## src/rtl/imem_loader_if.sv

```systemverilog
// Byte-stream intake and instruction-memory write port of the image loader.
`ifndef THREAD_WIDTH
`define THREAD_WIDTH 3
`endif
`ifndef XLEN
`define XLEN 32
`endif
`ifndef INSTR_WIDTH
`define INSTR_WIDTH 32
`endif

interface imem_loader_if;
    logic [7:0]                rx_data;
    logic                      rx_valid;
    logic                      rx_ready;
    logic                      wr_en;
    logic [`THREAD_WIDTH-1:0]  wr_thread;
    logic [`XLEN-1:0]          wr_addr;
    logic [`INSTR_WIDTH-1:0]   wr_data;

    modport master (
        output rx_data, rx_valid,
        input  rx_ready, wr_en, wr_thread, wr_addr, wr_data
    );

    modport slave (
        input  rx_data, rx_valid,
        output rx_ready, wr_en, wr_thread, wr_addr, wr_data
    );
endinterface

```

## src/rtl/imem_loader.sv

```systemverilog
// Parses framed instruction images from a byte stream and writes them into
// per-thread instruction memory, holding the core off until a frame checks out.
//
// state  | meaning
// IDLE   | waiting for frame header byte (magic + thread id)
// CNT_LO | receiving low byte of word count
// CNT_HI | receiving high byte of word count, range check
// DATA   | assembling little-endian words, one write per 4 bytes
// CSUM   | comparing checksum byte against running XOR
// DONE   | one-cycle success pulse, core released
// ERR    | one-cycle reject pulse, core_hold left as-is
`ifndef THREAD_WIDTH
`define THREAD_WIDTH 3
`endif
`ifndef XLEN
`define XLEN 32
`endif
`ifndef INSTR_WIDTH
`define INSTR_WIDTH 32
`endif

module imem_loader #(
    parameter int IMEM_WORDS = 256,
    parameter int CNT_W      = 16
) (
    input  logic              clk,
    input  logic              rst,
    imem_loader_if.slave      bus,
    output logic              core_hold,
    output logic              done,
    output logic              err,
    output logic [1:0]        err_code
);

    localparam int               IDX_W = (IMEM_WORDS > 1) ? $clog2(IMEM_WORDS) : 1;
    localparam logic [CNT_W-1:0] MAX_N = CNT_W'(IMEM_WORDS);
    localparam logic [4:0]       MAGIC = 5'b10100;

    typedef enum logic [2:0] {
        S_IDLE, S_CNT_LO, S_CNT_HI, S_DATA, S_CSUM, S_DONE, S_ERR
    } state_t;

    state_t             state, state_nxt;
    logic               rx_ready;
    logic               accept;
    logic [2:0]         tid;
    logic [7:0]         cnt_lo;
    logic [CNT_W-1:0]   cnt_full;
    logic               count_ok;
    logic [CNT_W-1:0]   word_last;
    logic [IDX_W-1:0]   word_idx;
    logic               last_word;
    logic [1:0]         lane;
    logic [23:0]        word_acc;
    logic [7:0]         csum;

    assign accept    = bus.rx_valid && rx_ready;
    assign cnt_full  = {bus.rx_data, cnt_lo};
    assign count_ok  = (cnt_full != '0) && (cnt_full <= MAX_N);
    assign last_word = (CNT_W'(word_idx) == word_last);
    assign bus.rx_ready = rx_ready;

    always_ff @(posedge clk) begin
        if (rst) state <= S_IDLE;
        else     state <= state_nxt;
    end

    always_comb begin
        state_nxt = state;
        rx_ready  = 1'b1;
        done      = 1'b0;
        err       = 1'b0;
        case (state)
            S_IDLE:   if (accept) state_nxt = (bus.rx_data[7:3] == MAGIC) ? S_CNT_LO : S_ERR;
            S_CNT_LO: if (accept) state_nxt = S_CNT_HI;
            S_CNT_HI: if (accept) state_nxt = count_ok ? S_DATA : S_ERR;
            S_DATA:   if (accept && (lane == 2'd3) && last_word) state_nxt = S_CSUM;
            S_CSUM:   if (accept) state_nxt = (bus.rx_data == csum) ? S_DONE : S_ERR;
            S_DONE: begin
                rx_ready  = 1'b0;
                done      = 1'b1;
                state_nxt = S_IDLE;
            end
            S_ERR: begin
                rx_ready  = 1'b0;
                err       = 1'b1;
                state_nxt = S_IDLE;
            end
            default:  state_nxt = S_IDLE;
        endcase
    end

    always_ff @(posedge clk) begin
        if (rst) begin
            tid           <= '0;
            cnt_lo        <= '0;
            word_last     <= '0;
            word_idx      <= '0;
            lane          <= '0;
            word_acc      <= '0;
            csum          <= '0;
            core_hold     <= 1'b0;
            err_code      <= 2'b00;
            bus.wr_en     <= 1'b0;
            bus.wr_thread <= '0;
            bus.wr_addr   <= '0;
            bus.wr_data   <= '0;
        end else begin
            bus.wr_en <= 1'b0;
            if (accept) begin
                case (state)
                    S_IDLE: begin
                        if (bus.rx_data[7:3] == MAGIC) begin
                            tid       <= bus.rx_data[2:0];
                            core_hold <= 1'b1;
                            csum      <= '0;
                        end else begin
                            err_code  <= 2'b01;
                        end
                    end
                    S_CNT_LO: cnt_lo <= bus.rx_data;
                    S_CNT_HI: begin
                        word_last <= cnt_full - CNT_W'(1);
                        word_idx  <= '0;
                        lane      <= '0;
                        if (!count_ok) err_code <= 2'b10;
                    end
                    S_DATA: begin
                        csum <= csum ^ bus.rx_data;
                        lane <= lane + 2'd1;
                        if (lane == 2'd3) begin
                            // Write only once the whole word is in hand.
                            bus.wr_en     <= 1'b1;
                            bus.wr_thread <= `THREAD_WIDTH'(tid);
                            bus.wr_addr   <= `XLEN'({word_idx, 2'b00});
                            bus.wr_data   <= `INSTR_WIDTH'({bus.rx_data, word_acc});
                            if (!last_word) word_idx <= word_idx + IDX_W'(1);
                        end else begin
                            word_acc[lane*8 +: 8] <= bus.rx_data;
                        end
                    end
                    S_CSUM: begin
                        if (bus.rx_data == csum) core_hold <= 1'b0;
                        else                     err_code  <= 2'b11;
                    end
                    default: ;
                endcase
            end
        end
    end

endmodule

```

## src/flat_wrapper.sv

```systemverilog
// flat-port wrapper written by rule: the top's interface ports become plain ports
module imem_loader_flat 
#(
    parameter int IMEM_WORDS = 256,
    parameter int CNT_W      = 16
)
  (clk, rst, core_hold, done, err, err_code, bus_rx_data, bus_rx_valid, bus_rx_ready, bus_wr_en, bus_wr_thread, bus_wr_addr, bus_wr_data);
  imem_loader_if bus_i ();
  input  logic clk;
  input  logic rst;
  output logic core_hold;
  output logic done;
  output logic err;
  output logic [1:0] err_code;
  input wire logic [$bits(bus_i.rx_data)-1:0] bus_rx_data;
  input wire logic [$bits(bus_i.rx_valid)-1:0] bus_rx_valid;
  output wire logic [$bits(bus_i.rx_ready)-1:0] bus_rx_ready;
  output wire logic [$bits(bus_i.wr_en)-1:0] bus_wr_en;
  output wire logic [$bits(bus_i.wr_thread)-1:0] bus_wr_thread;
  output wire logic [$bits(bus_i.wr_addr)-1:0] bus_wr_addr;
  output wire logic [$bits(bus_i.wr_data)-1:0] bus_wr_data;
  assign bus_i.rx_data = bus_rx_data;
  assign bus_i.rx_valid = bus_rx_valid;
  assign bus_rx_ready = bus_i.rx_ready;
  assign bus_wr_en = bus_i.wr_en;
  assign bus_wr_thread = bus_i.wr_thread;
  assign bus_wr_addr = bus_i.wr_addr;
  assign bus_wr_data = bus_i.wr_data;
  imem_loader #(.IMEM_WORDS(IMEM_WORDS), .CNT_W(CNT_W)) u_core (.clk(clk), .rst(rst), .bus(bus_i), .core_hold(core_hold), .done(done), .err(err), .err_code(err_code));
endmodule
```

## config.mk

```make
export PLATFORM = ihp-sg13g2
export DESIGN_NAME = imem_loader_flat
export DESIGN_NICKNAME = d
export VERILOG_FILES = /design/src/rtl/imem_loader_if.sv /design/src/rtl/imem_loader.sv /design/src/flat_wrapper.sv
export SDC_FILE = /design/constraint.sdc
export NUM_CORES = 1
export LEC_CHECK = 0
export BUFFER_PORTS_ARGS = -buffer_cell sg13g2_buf_1
export CAP_MARGIN = 20
export CORE_ASPECT_RATIO = 0.9
export CORE_UTILIZATION = 52
export DETAILED_ROUTE_END_ITERATION = 10
export PLACE_DENSITY = 0.85
export SYNTH_ARGS = -nofsm -noshare
export SYNTH_HDL_FRONTEND = slang
export SYNTH_SLANG_ARGS = --single-unit
```

## constraint.sdc

```tcl
create_clock -name clk -period 1.4 [get_ports clk]
set_clock_uncertainty 0.1 [all_clocks]
set_input_delay 0.28 -clock clk [delete_from_list [all_inputs] [get_ports clk]]
set_output_delay 0.28 -clock clk [all_outputs]
set_load 0.02 [all_outputs]
```

After elaboration in Yosys (flattened, before gate mapping)
Cells that the tools add are included.
{ "classes": {"order_cmp": 1, "add_sub_neg": 4, "shifts": 2, "muxes": 27, "bitwise": 4, "eq_ne": 22, "reduce_logical": 23} }
{ "ops": {"columns": ["op", "n"], "rows": [
  ["$neg 5->34", 1],
  ["$shift 8x34->24 const A", 1],
  ["$shiftx 8x34->24", 1],
  ["$pmux 8 s2", 2],
  ["$bwmux 24", 1],
  ["$mux 8", 3],
  ["$mux 3", 7],
  ["$eq 8x16->1", 1],
  ["$le 16x9->1 const B", 1],
  ["$ne 2x1->1 const B", 8],
  ["$reduce_bool 16->1", 1],
  ["$sub 16x1->16 const B", 1],
  ["$pmux 3 s5", 1],
  ["$reduce_and 3->1", 4],
  ["$reduce_and 5->1", 2],
  ["$eq 3x3->1 const B", 3],
  ["$add 8x1->8 const B", 1],
  ["$eq 8x8->1", 1],
  ["$mux 2", 4],
  ["$ne 2x2->1 const B", 4],
  ["$reduce_and 4->1", 2],
  ["$xor 8x8->8", 1],
  ["$eq 3x2->1 const B", 2],
  ["$mux 1", 6],
  ["other kinds (15)", 24]
]} }
{ "word_totals": {"inputBits": 11, "output_inout_bits": 74, "ff_bits": 119, "elab_cells": 97} }

Depth between registers and ports, before layout
Gate-level depths: netlist of run 1.
{ "logic_depth": {"word_depth": 8, "depth_mapped": 9, "depth_no_buf": 5} }

Least setup slack after synthesis of run 1
No wires, ideal clock.
{ "synth_timing": {"kind": "input to register", "from": "in bus_rx_valid", "to": "reg u_core.word_idx[3]", "cell_stages": 7, "path_slack_ps": 92, "arrival_time_ps": 1080, "required_ps": 1172, "setup_time_ps": 128, "n_path_buf": 2, "cell_sequence": "buf_2 -> nand3b_1 -> buf_1 -> a21oi_2 -> nand4_1 -> or3_2 -> a21oi_1"} }
{ "synth_between": {"elab_chain_cells": 2} }
{ "synth_lines": {"columns": ["item", "line", "text"], "rows": [
  ["start, declared", "flat_wrapper.sv:16", "input wire logic [$bits(bus_i.rx_valid)-1:0] bus_rx_valid;"],
  ["$logic_and 1x1->1", "imem_loader.sv:57", "assign accept = bus.rx_valid && rx_ready;"],
  ["$reduce_and 4->1 (no line)", null, null],
  ["end signal, assigned", "imem_loader.sv:137", "if (!last_word) word_idx <= word_idx + IDX_W'(1);"],
  ["end, declared", "imem_loader.sv:51", "logic [IDX_W-1:0] word_idx;"]
]} }
No other way between the ends.
A chain may end at the register's enable or synchronous reset.

Worst setup path in the final report of run 1
{ "layout_timing": {"from": "reg u_core.word_last[11]", "to": "reg u_core.state[2]"} }
{ "layout_between": {"elab_chain_cells": 4} }
{ "layout_lines": {"columns": ["item", "line", "text"], "rows": [
  ["start, declared", "imem_loader.sv:50", "logic [CNT_W-1:0] word_last;"],
  ["start signal, assigned", "imem_loader.sv:123", "word_last <= cnt_full - CNT_W'(1);"],
  ["$eq 8x16->1", "imem_loader.sv:60", "assign last_word = (CNT_W'(word_idx) == word_last);"],
  ["$logic_and 1x1->1", "imem_loader.sv:77", "S_DATA: if (accept && (lane == 2'd3) && last_word) state_nxt = S_CSUM;"],
  ["$ne 2x1->1 (no line)", null, null],
  ["$reduce_and 5->1 (no line)", null, null],
  ["end signal, assigned", "imem_loader.sv:65", "else state <= state_nxt;"],
  ["end, declared", "imem_loader.sv:43", "state_t state, state_nxt;"]
]} }
No other way between the ends.

==> results of run 1 <==
## flip-flops by register name, indices dropped and copies added, names as in the netlist, 8 cells and up
name	flops
u_core.bus.wr_data	32
u_core.word_acc	24
u_core.word_last	16
u_core.bus.wr_addr	8
u_core.cnt_lo	8
u_core.csum	8
u_core.word_idx	8
## power groups by stage
stage,Clock (mW),Combinational [mW],Sequential (mW)
6_report,4.75,0.469,4.71
5_1_grt,4.96,0.518,4.72
4_1_cts,4.78,0.425,4.71
3_5_place_dp,0,0.409,4.74
3_3_place_gp,0,0.399,4.74
2_1_floorplan,0,0.299,4.73
## worst max-delay path: stages, from the launching register on
cell and delay, ps:
dfrbpq_1 180, nor4_2 190, nand2_2 130, or4_1 290
a21o_1 150, a221oi_1 160
## layer usage
metal / vias to the layer above / part of all wire [%] / global-route usage (%)
Metal3: 140 / 43 / 15.0
Metal1: 2907 / - / -
Metal5: - / 0 / 0
Metal4: 0 / 3.4 / 0.0812
Metal2: 2541 / 54 / 24.8
## how the worst min path moves through the flow
stage / start / end / slack (ps) / cells past startpoint
after floorplan: u_core.tid[0] / u_core.bus.wr_thread[0] / 170 / 2
after global placement: u_core.word_acc[1] / u_core.bus.wr_data[1] / 180 / 2
after detailed placement: u_core.word_acc[20] / u_core.bus.wr_data[20] / 190 / 2
after CTS: bus_rx_data[1] / u_core.cnt_lo[1] / 60 / 3
after global routing: bus_rx_data[1] / u_core.cnt_lo[1] / 70 / 3
final: bus_rx_data[1] / u_core.cnt_lo[1] / 80 / 3
## cells by family (layout without fill, tap and decap cells)
| family | after synthesis | count (layout) |
|---|---|---|
| AOI/OAI and AO/OA | 215 | 215 |
| xor gates and xnor gates | 23 | 23 |
| buffers and inverters | 96 | 258 |
| DFF | 119 | 119 |
| muxes | 4 | 4 |
| other | 2 | 143 |
| and+or+nand+nor | 233 | 233 |
## metrics by stage
stage          instance area, µm²  hold slack (ps)  setup WS (ps)
3_3_place_gp                12800              184          -9.45
4_1_cts                     14400             57.8           5.41
5_1_grt                     14500             65.3          -41.5
3_5_place_dp                12800              187          -79.5
2_1_floorplan               12100              173           91.8
6_report                    14500             80.7           54.3
## what timing repair did
action,in CTS,in global routing
setup buffers,2,11
endpoints found under the setup margin,12,51
gates resized for setup,12,12
cloned,0,0
pin swaps,4,9
## layout make-up
cell class	count	area (µm²)	share of cell area (%)
sequential	119	5840	40.2
multi-input combinational	475	4530	31.2
timing repair buffer	191	1520	10.4
clock buffer	49	1500	10.3
tie	143	1040	7.14
inverter	9	63.5	0.437
clock inverter	9	49.0	0.337
## placed cells by master, fill, tap and decap left out, drive strengths merged
cell type,Yosys,layout
or4,5,5
o21ai,97,97
a221oi,6,6
a21o,2,2
or3,9,9
and4,2,2
nor4,7,7
xor2,7,7
mux2,4,4
nor2b,8,8
nand2b,12,12
inv,9,18
and3,5,5
nand4,8,8
xnor2,16,16
tiehi,1,119
nand3,8,8
tielo,1,24
nand2,98,98
nor2,33,33
dfrbpq,119,119
nor3,15,15
a21oi,109,109
buf,87,240
and2,10,10
nand3b,11,11
or2,2,2
a22oi,1,1
==> impl_metrics.csv, run 1 <==
group,metric,value,unit
die,start_util,53.2,%
synth,yosysSeqAreaShare,52.4,%
die,ios,85,
synth,synth_compound_area_share,18.0,%
cells_and_area,fin_cells,995,
clock_network,clk_pin_slew_worst_paths,20,ps
clock_network,clock-root-buffer,"buf_8",
detailed_routing,vias,5588,
synth,synth_comb_area_leader,"simple AND/OR/NAND/NOR gates",
pwr,p_sw,1.69,mW
placed_design,placed_cells,924,
die,fp.dieArea,0.0329,mm²
timing,hold_violations,0,
grt,grt_overflow,0,
clock_network,cts_tree,"done",
pwr,switching_share,17.1,%
synth,ys_warn_count,1,
placed_design,dp_hpwl,17000,µm
worst_setup_path,reg2reg_depth,5,
cells_and_area,area_growth,30.7,%
worst_setup_path,setup.worst_path.end_class,"flip-flop",
timing,tightest_slew,246,ps
detailed_routing,drtIter0Drc,267,
grt,antenna_found_initial,0,
clock_network,clk_latency,360,ps
pwr,power_frac_comb,4.7,%
pwr,finalPower,9.93,mW
pwr,peakVddDrop,0.00997,V
timing,rsz0062_at_grt,"yes",
detailed_routing,drc,0,
synth,synth_area_leader_cell,"dfrbpq_1",
timing,finalCritPeriodShare,96.1,%
synth,synth_top_area_share,52.4,%
clock_network,cts_sinks,119,
synth,yosys-top-cells-count,"119 x dfrbpq_1, 107 x a21oi_1, 98 x nand2_1",
clock_network,cts_buffers,49,
detailed_routing,avgViaCountPerCell,5.62,
worst_setup_path,r2r_slack,50,ps
synth,synth_area_per_cell,16.1,µm²
timing,fin_tns_setup,0,ps
cells_and_area,num-nets-final,999,
timing,setup_viol,0,
cells_and_area,drive_gt1_share,9.95,%
timing,fin_crit,1350,ps
clock_network,h-tree-depth,5,
synth,muxShareOfSynthArea,0.653,%
synth,synthesis.area,0.0111,mm²
worst_setup_path,regToRegEndpoint,"u_core.state[2]",
synth,ys_top_cells_by_area,"dfrbpq_1 52%, a21oi_1 8.7%, o21ai_1 7.9%, nand2_1 6.4%, buf_1 4.2%",
worst_setup_path,cp_data_arrival_time,1460,ps
pwr,power.leakage,497,nW
placed_design,portBuffers,60,
worst_setup_path,path_max_fanout,4,
worst_setup_path,regToRegStartpoint,"u_core.word_last[11]",
cells_and_area,num-fill-cells,942,
detailed_routing,metal2_length,12600,µm
clock_network,cts-hold-fix-buffers,0,
detailed_routing,drtPass1Iterations,4,
synth,yosysMostFrequentCell,"dfrbpq_1",
worst_setup_path,critPathLaunchType,"flip-flop",
grt,grt_pass1_vias,5657,
run_status,status,"complete, but fails checks",
die,taps,0,
timing,slew_violations,0,
cells_and_area,final_util,69.5,%
grt,grt_pass1_wl,37400,µm
placed_design,gp_congestion,0.511,
grt,grt_max_degree,17,
pwr,pwr-share-clk,47.8,%
hold_path,worstHoldPathType,"in2reg",
detailed_routing,route.metal4.wl,797,µm
cells_and_area,insertedDiodeCount,0,
worst_setup_path,criticalPathCategory,"reg2reg",
die,die_y,174,µm
pwr,pwr-share-seq,47.4,%
worst_setup_path,crit_start,"u_core.word_last[11]",
synth,syn_inst,692,
worst_setup_path,critPathCapture,"u_core.state[2]",
synth,ys_types,35,
pwr,intPower,8.24,mW
grt,grt_usage,9.70,%
die,rows,36,
flow_run,cap_violations,0,
detailed_routing,ant_nets,0,
pwr,power.density,683,mW/mm²
timing,drv_fanout,1,
detailed_routing,wl_metal3,10100,µm
synth,synth-simple-area-share,18.6,%
die,core,0.0209,mm²
timing,max_freq,743,MHz
detailed_routing,avgRoutedWirePerCell,23.7,µm
synth,yosys.area_share.xor_xnor,3.00,%
worst_setup_path,required,1510,ps
timing,slew_headroom,90.2,%
run_status,failed_checks,"max-fanout violations",
synth,synthFlopType,"dfrbpq_1",
die,die_x,189,µm
detailed_routing,drt_wl_total,23600,µm
synth,ys_ff_latch,119,
clock_network,cts.path.max_buffers,3,
No activity file was read; power rests on OpenSTA's default activity.
==> run 2: changes to the inputs <==
CORE_UTILIZATION = 53   (was 52)
CTS_BUF_LIST = sg13g2_buf_4   (was unset)
MAX_ROUTING_LAYER = Metal4   (was unset)
PLACE_DENSITY = 0.86   (was 0.85)
==> impl_metrics.csv, run 2 (same netlist as run 1, synthesis figures left out) <==
group,metric,value,unit
timing,hold_ws,111,ps
cells_and_area,final_cell_mix,"150 x buf_1, 119 x tiehi, 117 x dfrbpq_1",
die,rows,35,
timing,slew_headroom,90.1,%
placed_design,portBuffers,60,
detailed_routing,drtPass1Iterations,5,
worst_setup_path,required,1020,ps
grt,grt_pass1_wl,36600,µm
worst_setup_path,r2r_slack,0,ps
timing,slew_violations,0,
grt,grt_max_degree,17,
grt,antenna_found_initial,0,
pwr,peakVddDrop,0.00829,V
cells_and_area,area_growth,24.9,%
placed_design,gp_congestion,0.614,
worst_setup_path,slowest_delay,200,ps
placed_design,pre_cts_ws,-45.6,ps
cells_and_area,multiInputGateArea,0.00455,mm²
clock_network,h-tree-depth,5,
timing,drv_fanout,1,
grt,grt_use_metal3,15.1,%
grt,metal4_usage,0.115,%
run_status,failed_checks,"max-fanout violations, negative setup slack",
clock_network,cts_tree,"done",
worst_setup_path,path_max_fanout,3,
hold_path,worstHoldPathCells,3,
worst_setup_path,critPathLaunchType,"flip-flop",
cells_and_area,top_register,"u_core.bus.wr_data",
worst_setup_path,path_cells,"buf_8 > nor2b_2 > and2_2 > nor2_2 > buf_8",
detailed_routing,vias,5669,
hold_path,worstHoldPathType,"in2reg",
detailed_routing,drc,0,
detailed_routing,avgRoutedWirePerCell,23.3,µm
detailed_routing,drtIter0Drc,431,
timing,max_freq,712,MHz
worst_setup_path,criticalPathCategory,"reg2out",
grt,grt_pass1_vias,5692,
timing,hold_violations,0,
hold_path,hp-start,"bus_rx_data[1]",
clock_network,cts_buffers,49,
timing,setup_viol,1,
clock_network,cts_sinks,119,
detailed_routing,avgViaCountPerCell,5.70,
worst_setup_path,regToRegStartpoint,"u_core.state[1]",
cells_and_area,insertedDiodeCount,0,
cells_and_area,reg.largest.list,"u_core.bus.wr_data (32), u_core.word_acc (24), u_core.word_last (16)",
timing,fin_crit,1410,ps
cells_and_area,num-nets-final,998,
detailed_routing,drt_wl_total,23200,µm
clock_network,clock-root-buffer,"buf_4",
clock_network,clk_pin_slew_worst_paths,40,ps
timing,finalCritPeriodShare,100,%
die,die_y,172,µm
timing,rsz0062_at_grt,"yes",
die,taps,0,
worst_setup_path,setup.worst_path.end_class,"output port",
run_status,status,"complete, but fails checks",
cells_and_area,final_common_cell,"buf_1",
placed_design,dp_hpwl,16600,µm
cells_and_area,largest_reg_flops,32,
worst_setup_path,crit_slowest_cell,"dfrbpq_2",
worst_setup_path,cpMostUsedCell,"buf_8",
pwr,power.density,535,mW/mm²
worst_setup_path,regToRegEndpoint,"u_core.bus.wr_thread[1]",
cells_and_area,drive_gt1_share,11.7,%
detailed_routing,ant_nets,0,
cells_and_area,ff_latch_area,0.00583,mm²
hold_path,min_to,"u_core.cnt_lo[1]",
flow_run,cap_violations,0,
worst_setup_path,cp_data_arrival_time,1030,ps
worst_setup_path,reg2reg_depth,8,
grt,use_metal2,24.6,%
die,start_util,55.2,%
clock_network,clk_latency,380,ps
timing,setup_ws,-5.13,ps
cells_and_area,num-fill-cells,948,
die,ios,85,
die,die_x,188,µm
pwr,power.leakage,463,nW
grt,grt_overflow,0,
die,fp.dieArea,0.0324,mm²
timing,tightest_slew,249,ps
grt,grt_usage,13.5,%
clock_network,cts.path.max_buffers,3,
grt,grt-busiest-layer,"Metal2",
die,core,0.0201,mm²
==> run 2: changes by cell type in the layout (fill, tap and decap cells not counted), moves of 3 or more <==
cell,before,now
nor2_2,0,3
nor2_1,33,30
buf_4,7,62
buf_16,16,0
buf_1,165,150
dfrbpq_1,114,117
buf_8,36,9
dfrbpq_2,5,2
==> run 2: how the worst max path moves through the flow <==
| stage | from | end | slack [ps] | cells past startpoint |
|---|---|---|---|---|
| after floorplan | bus_rx_valid | u_core.word_idx[3] | 90 | 7 |
| after global placement | bus_rx_data[1] | u_core.err_code[1] | -50 | 6 |
| after detailed placement | bus_rx_data[7] | u_core.csum[5] | -50 | 8 |
| after CTS | u_core.state[1] | bus_rx_ready | -0.3 | 5 |
| after global routing | u_core.state[1] | bus_rx_ready | -80 | 5 |
| final | u_core.state[1] | bus_rx_ready | -5 | 5 |
==> run 2: timing repair <==
| action | in CTS | in global routing |
|---|---|---|
| resized for setup | 9 | 40 |
| hold buffers | 0 | 0 |
| pin swaps | 2 | 21 |
| hold endpoints to repair | 0 | 0 |
| setup endpoints to repair | 5 | 71 |
| setup buffers | 4 | 13 |
==> run 2: cell type report <==
cell class	instances	share of cell area, %
timing repair buffer	190	11.9
tie	143	7.47
multi-input combinational	475	32.8
clock inverter	9	0.353
inverter	9	0.379
sequential	119	42.0
clock buffer	49	5.12
==> run 2: critical path, delay by kind of cell, from the launching register on <==
kind / cells / cell delay [ps]
buffers and inverters: 2 / 160
DFF: 1 / 200
and+or+nand+nor: 3 / 280
==> run 2: per-layer routing <==
layer	part of all wire (%)	vias up	routed length, µm
Metal1	-	2900	-
Metal3	44	215	10200
Metal2	51	2554	11800
Metal5	0	-	0
Metal4	5.3	0	1220
==> run 2: metrics by stage <==
step	std cells	cell area (µm²)	TNS [ps]	utilization, %	power [mW]
finish	994	13900	-5.13	69.0	7.43
global route	994	13900	-789	69.0	7.67
CTS	982	13600	-0.293	67.5	7.37
detailed placement	920	12800	-191	63.5	5.14
global placement	920	12800	-49.0	63.5	5.14
floorplan	833	12100	0	-	5.03
==> run 2: report_power, final <==
part	switching (mW)	total, mW	internal, mW
Clock	0.967	2.26	1.29
Sequential	0.0285	4.69	4.67
Combinational	0.313	0.480	0.167
Total	1.31	7.43	6.13
==> run 3: changes to the inputs <==
CORE_UTILIZATION = 64   (was 53)
PLACE_DENSITY = 0.95   (was 0.86)
clock period = 1.7 ns   (was 1.4 ns; I/O delays follow)
==> impl_metrics.csv, run 3 (same netlist as run 1, synthesis figures left out) <==
group,metric,value,unit
detailed_routing,ant_nets,0,
die,die_x,174,µm
worst_setup_path,criticalPathCategory,"reg2out",
die,taps,0,
grt,grt_pass1_vias,5660,
grt,antenna_found_initial,0,
worst_setup_path,required,1260,ps
timing,hold_violations,0,
clock_network,cts_tree,"done",
timing,drv_fanout,1,
timing,fin_crit,1610,ps
worst_setup_path,critPathLaunchType,"flip-flop",
die,die_y,160,µm
grt,grt_overflow,0,
clock_network,clock-root-buffer,"buf_4",
timing,tightest_slew,458,ps
cells_and_area,final_cell_mix,"127 x buf_1, 119 x dfrbpq_1, 119 x tiehi",
placed_design,portBuffers,60,
detailed_routing,avgViaCountPerCell,6.13,
clock_network,cts_buffers,49,
hold_path,worstHoldPathCells,3,
timing,fin_tns_setup,0,ps
clock_network,clk_latency,380,ps
die,rows,32,
cells_and_area,reg.largest.list,"u_core.bus.wr_data (32), u_core.word_acc (24), u_core.word_last (16)",
worst_setup_path,cp_data_arrival_time,1170,ps
cells_and_area,num-fill-cells,679,
die,core,0.0167,mm²
flow_run,cap_violations,0,
clock_network,cts.path.max_buffers,3,
detailed_routing,drtIter0Drc,507,
cells_and_area,area_growth,18.5,%
cells_and_area,final_util,78.8,%
worst_setup_path,reg2reg_depth,6,
pwr,peakVddDrop,0.00794,V
cells_and_area,num-nets-final,944,
placed_design,dp_hpwl,17400,µm
pwr,power.leakage,291,nW
run_status,failed_checks,"max-fanout violations",
detailed_routing,avgRoutedWirePerCell,25.4,µm
detailed_routing,drtPass1Iterations,5,
cells_and_area,drive_gt1_share,7.45,%
cells_and_area,final_common_cell,"buf_1",
cells_and_area,top_register,"u_core.bus.wr_data",
grt,grt_max_degree,17,
grt,grt_pass1_wl,38200,µm
detailed_routing,drc,0,
detailed_routing,vias,5764,
clock_network,cts_sinks,119,
die,start_util,66.5,%
placed_design,gp_congestion,0.712,
die,fp.dieArea,0.0278,mm²
detailed_routing,drt_wl_total,23900,µm
clock_network,post-cts-setup-buffers,0,
timing,slew_violations,0,
clock_network,h-tree-depth,5,
worst_setup_path,setup.worst_path.end_class,"output port",
clock_network,clk_pin_slew_worst_paths,40,ps
die,ios,85,
cells_and_area,ff_latch_area,0.00583,mm²
pwr,power.density,462,mW/mm²
cells_and_area,multiInputGateArea,0.00449,mm²
worst_setup_path,path_max_fanout,6,
grt,grt_usage,16.3,%
run_status,status,"complete, but fails checks",
hold_path,worstHoldPathType,"in2reg",
timing,setup_viol,0,
cells_and_area,insertedDiodeCount,0,
timing,rsz0062_at_grt,"no",
cells_and_area,largest_reg_flops,32,
timing,finalCritPeriodShare,94.5,%
timing,slew_headroom,81.7,%
timing,max_freq,623,MHz
-- run 3: changes by cell type in the layout (fill, tap and decap cells not counted), sizes merged --
cell	change
buf	-54
-- run 3: worst max-delay path, cell delays in order, from the launching register on --
cell      delay, ps
dfrbpq_1        240
buf_2           150
nor2b_2         110
and2_1          140
nor2_1           50
buf_1           120
-- run 3: layout make-up --
class | count | area share, %
sequential | 119 | 44.2
tie | 143 | 7.87
inverter | 9 | 0.372
clock inverter | 9 | 0.372
timing repair buffer | 136 | 7.69
clock buffer | 49 | 5.40
multi-input combinational | 475 | 34.1
-- run 3: final timing paths --
path	to	start	slack [ps]
setup / recovery	bus_rx_ready	u_core.state[0]	90
hold / removal	u_core.cnt_lo[2]	bus_rx_data[2]	140
setup reg to reg	u_core.word_idx[1]	u_core.word_last[8]	150
hold reg to reg	u_core.word_last[1]	u_core.word_last[1]	210
-- run 3: report_power, final --
part           total [mW]  internal [mW]  switching, mW
Combinational       0.340         0.0937          0.246
Sequential           3.87           3.84         0.0278
Clock                1.89           1.06          0.820
-- run 3: per-stage QoR --
stage	hold WS [ps]	worst slack [ps]	area, µm²	instances	total power, mW
2_1_floorplan	173	332	12100	833	4.14
3_3_place_gp	184	76.1	12400	882	4.20
3_5_place_dp	189	-9.57	12400	882	4.22
4_1_cts	119	52.0	13200	940	6.07
5_1_grt	124	24.0	13200	940	6.28
6_report	137	93.7	13200	940	6.09
-- run 3: layer usage --
metal   wire (µm)  share of wire, %  GRT usage (%)
Metal3       9650                40           16.5
Metal4       1900               7.9          0.877
Metal5          0                 0              -
Metal2      12300                52           31.6
-- run 3: what timing repair did --
| action | 4_1_cts | 5_1_grt |
|---|---|---|
| pin swaps | 0 | 1 |
| hold buffers | 0 | 0 |
| setup endpoints to repair | 1 | 3 |
| gates resized for setup | 1 | 2 |
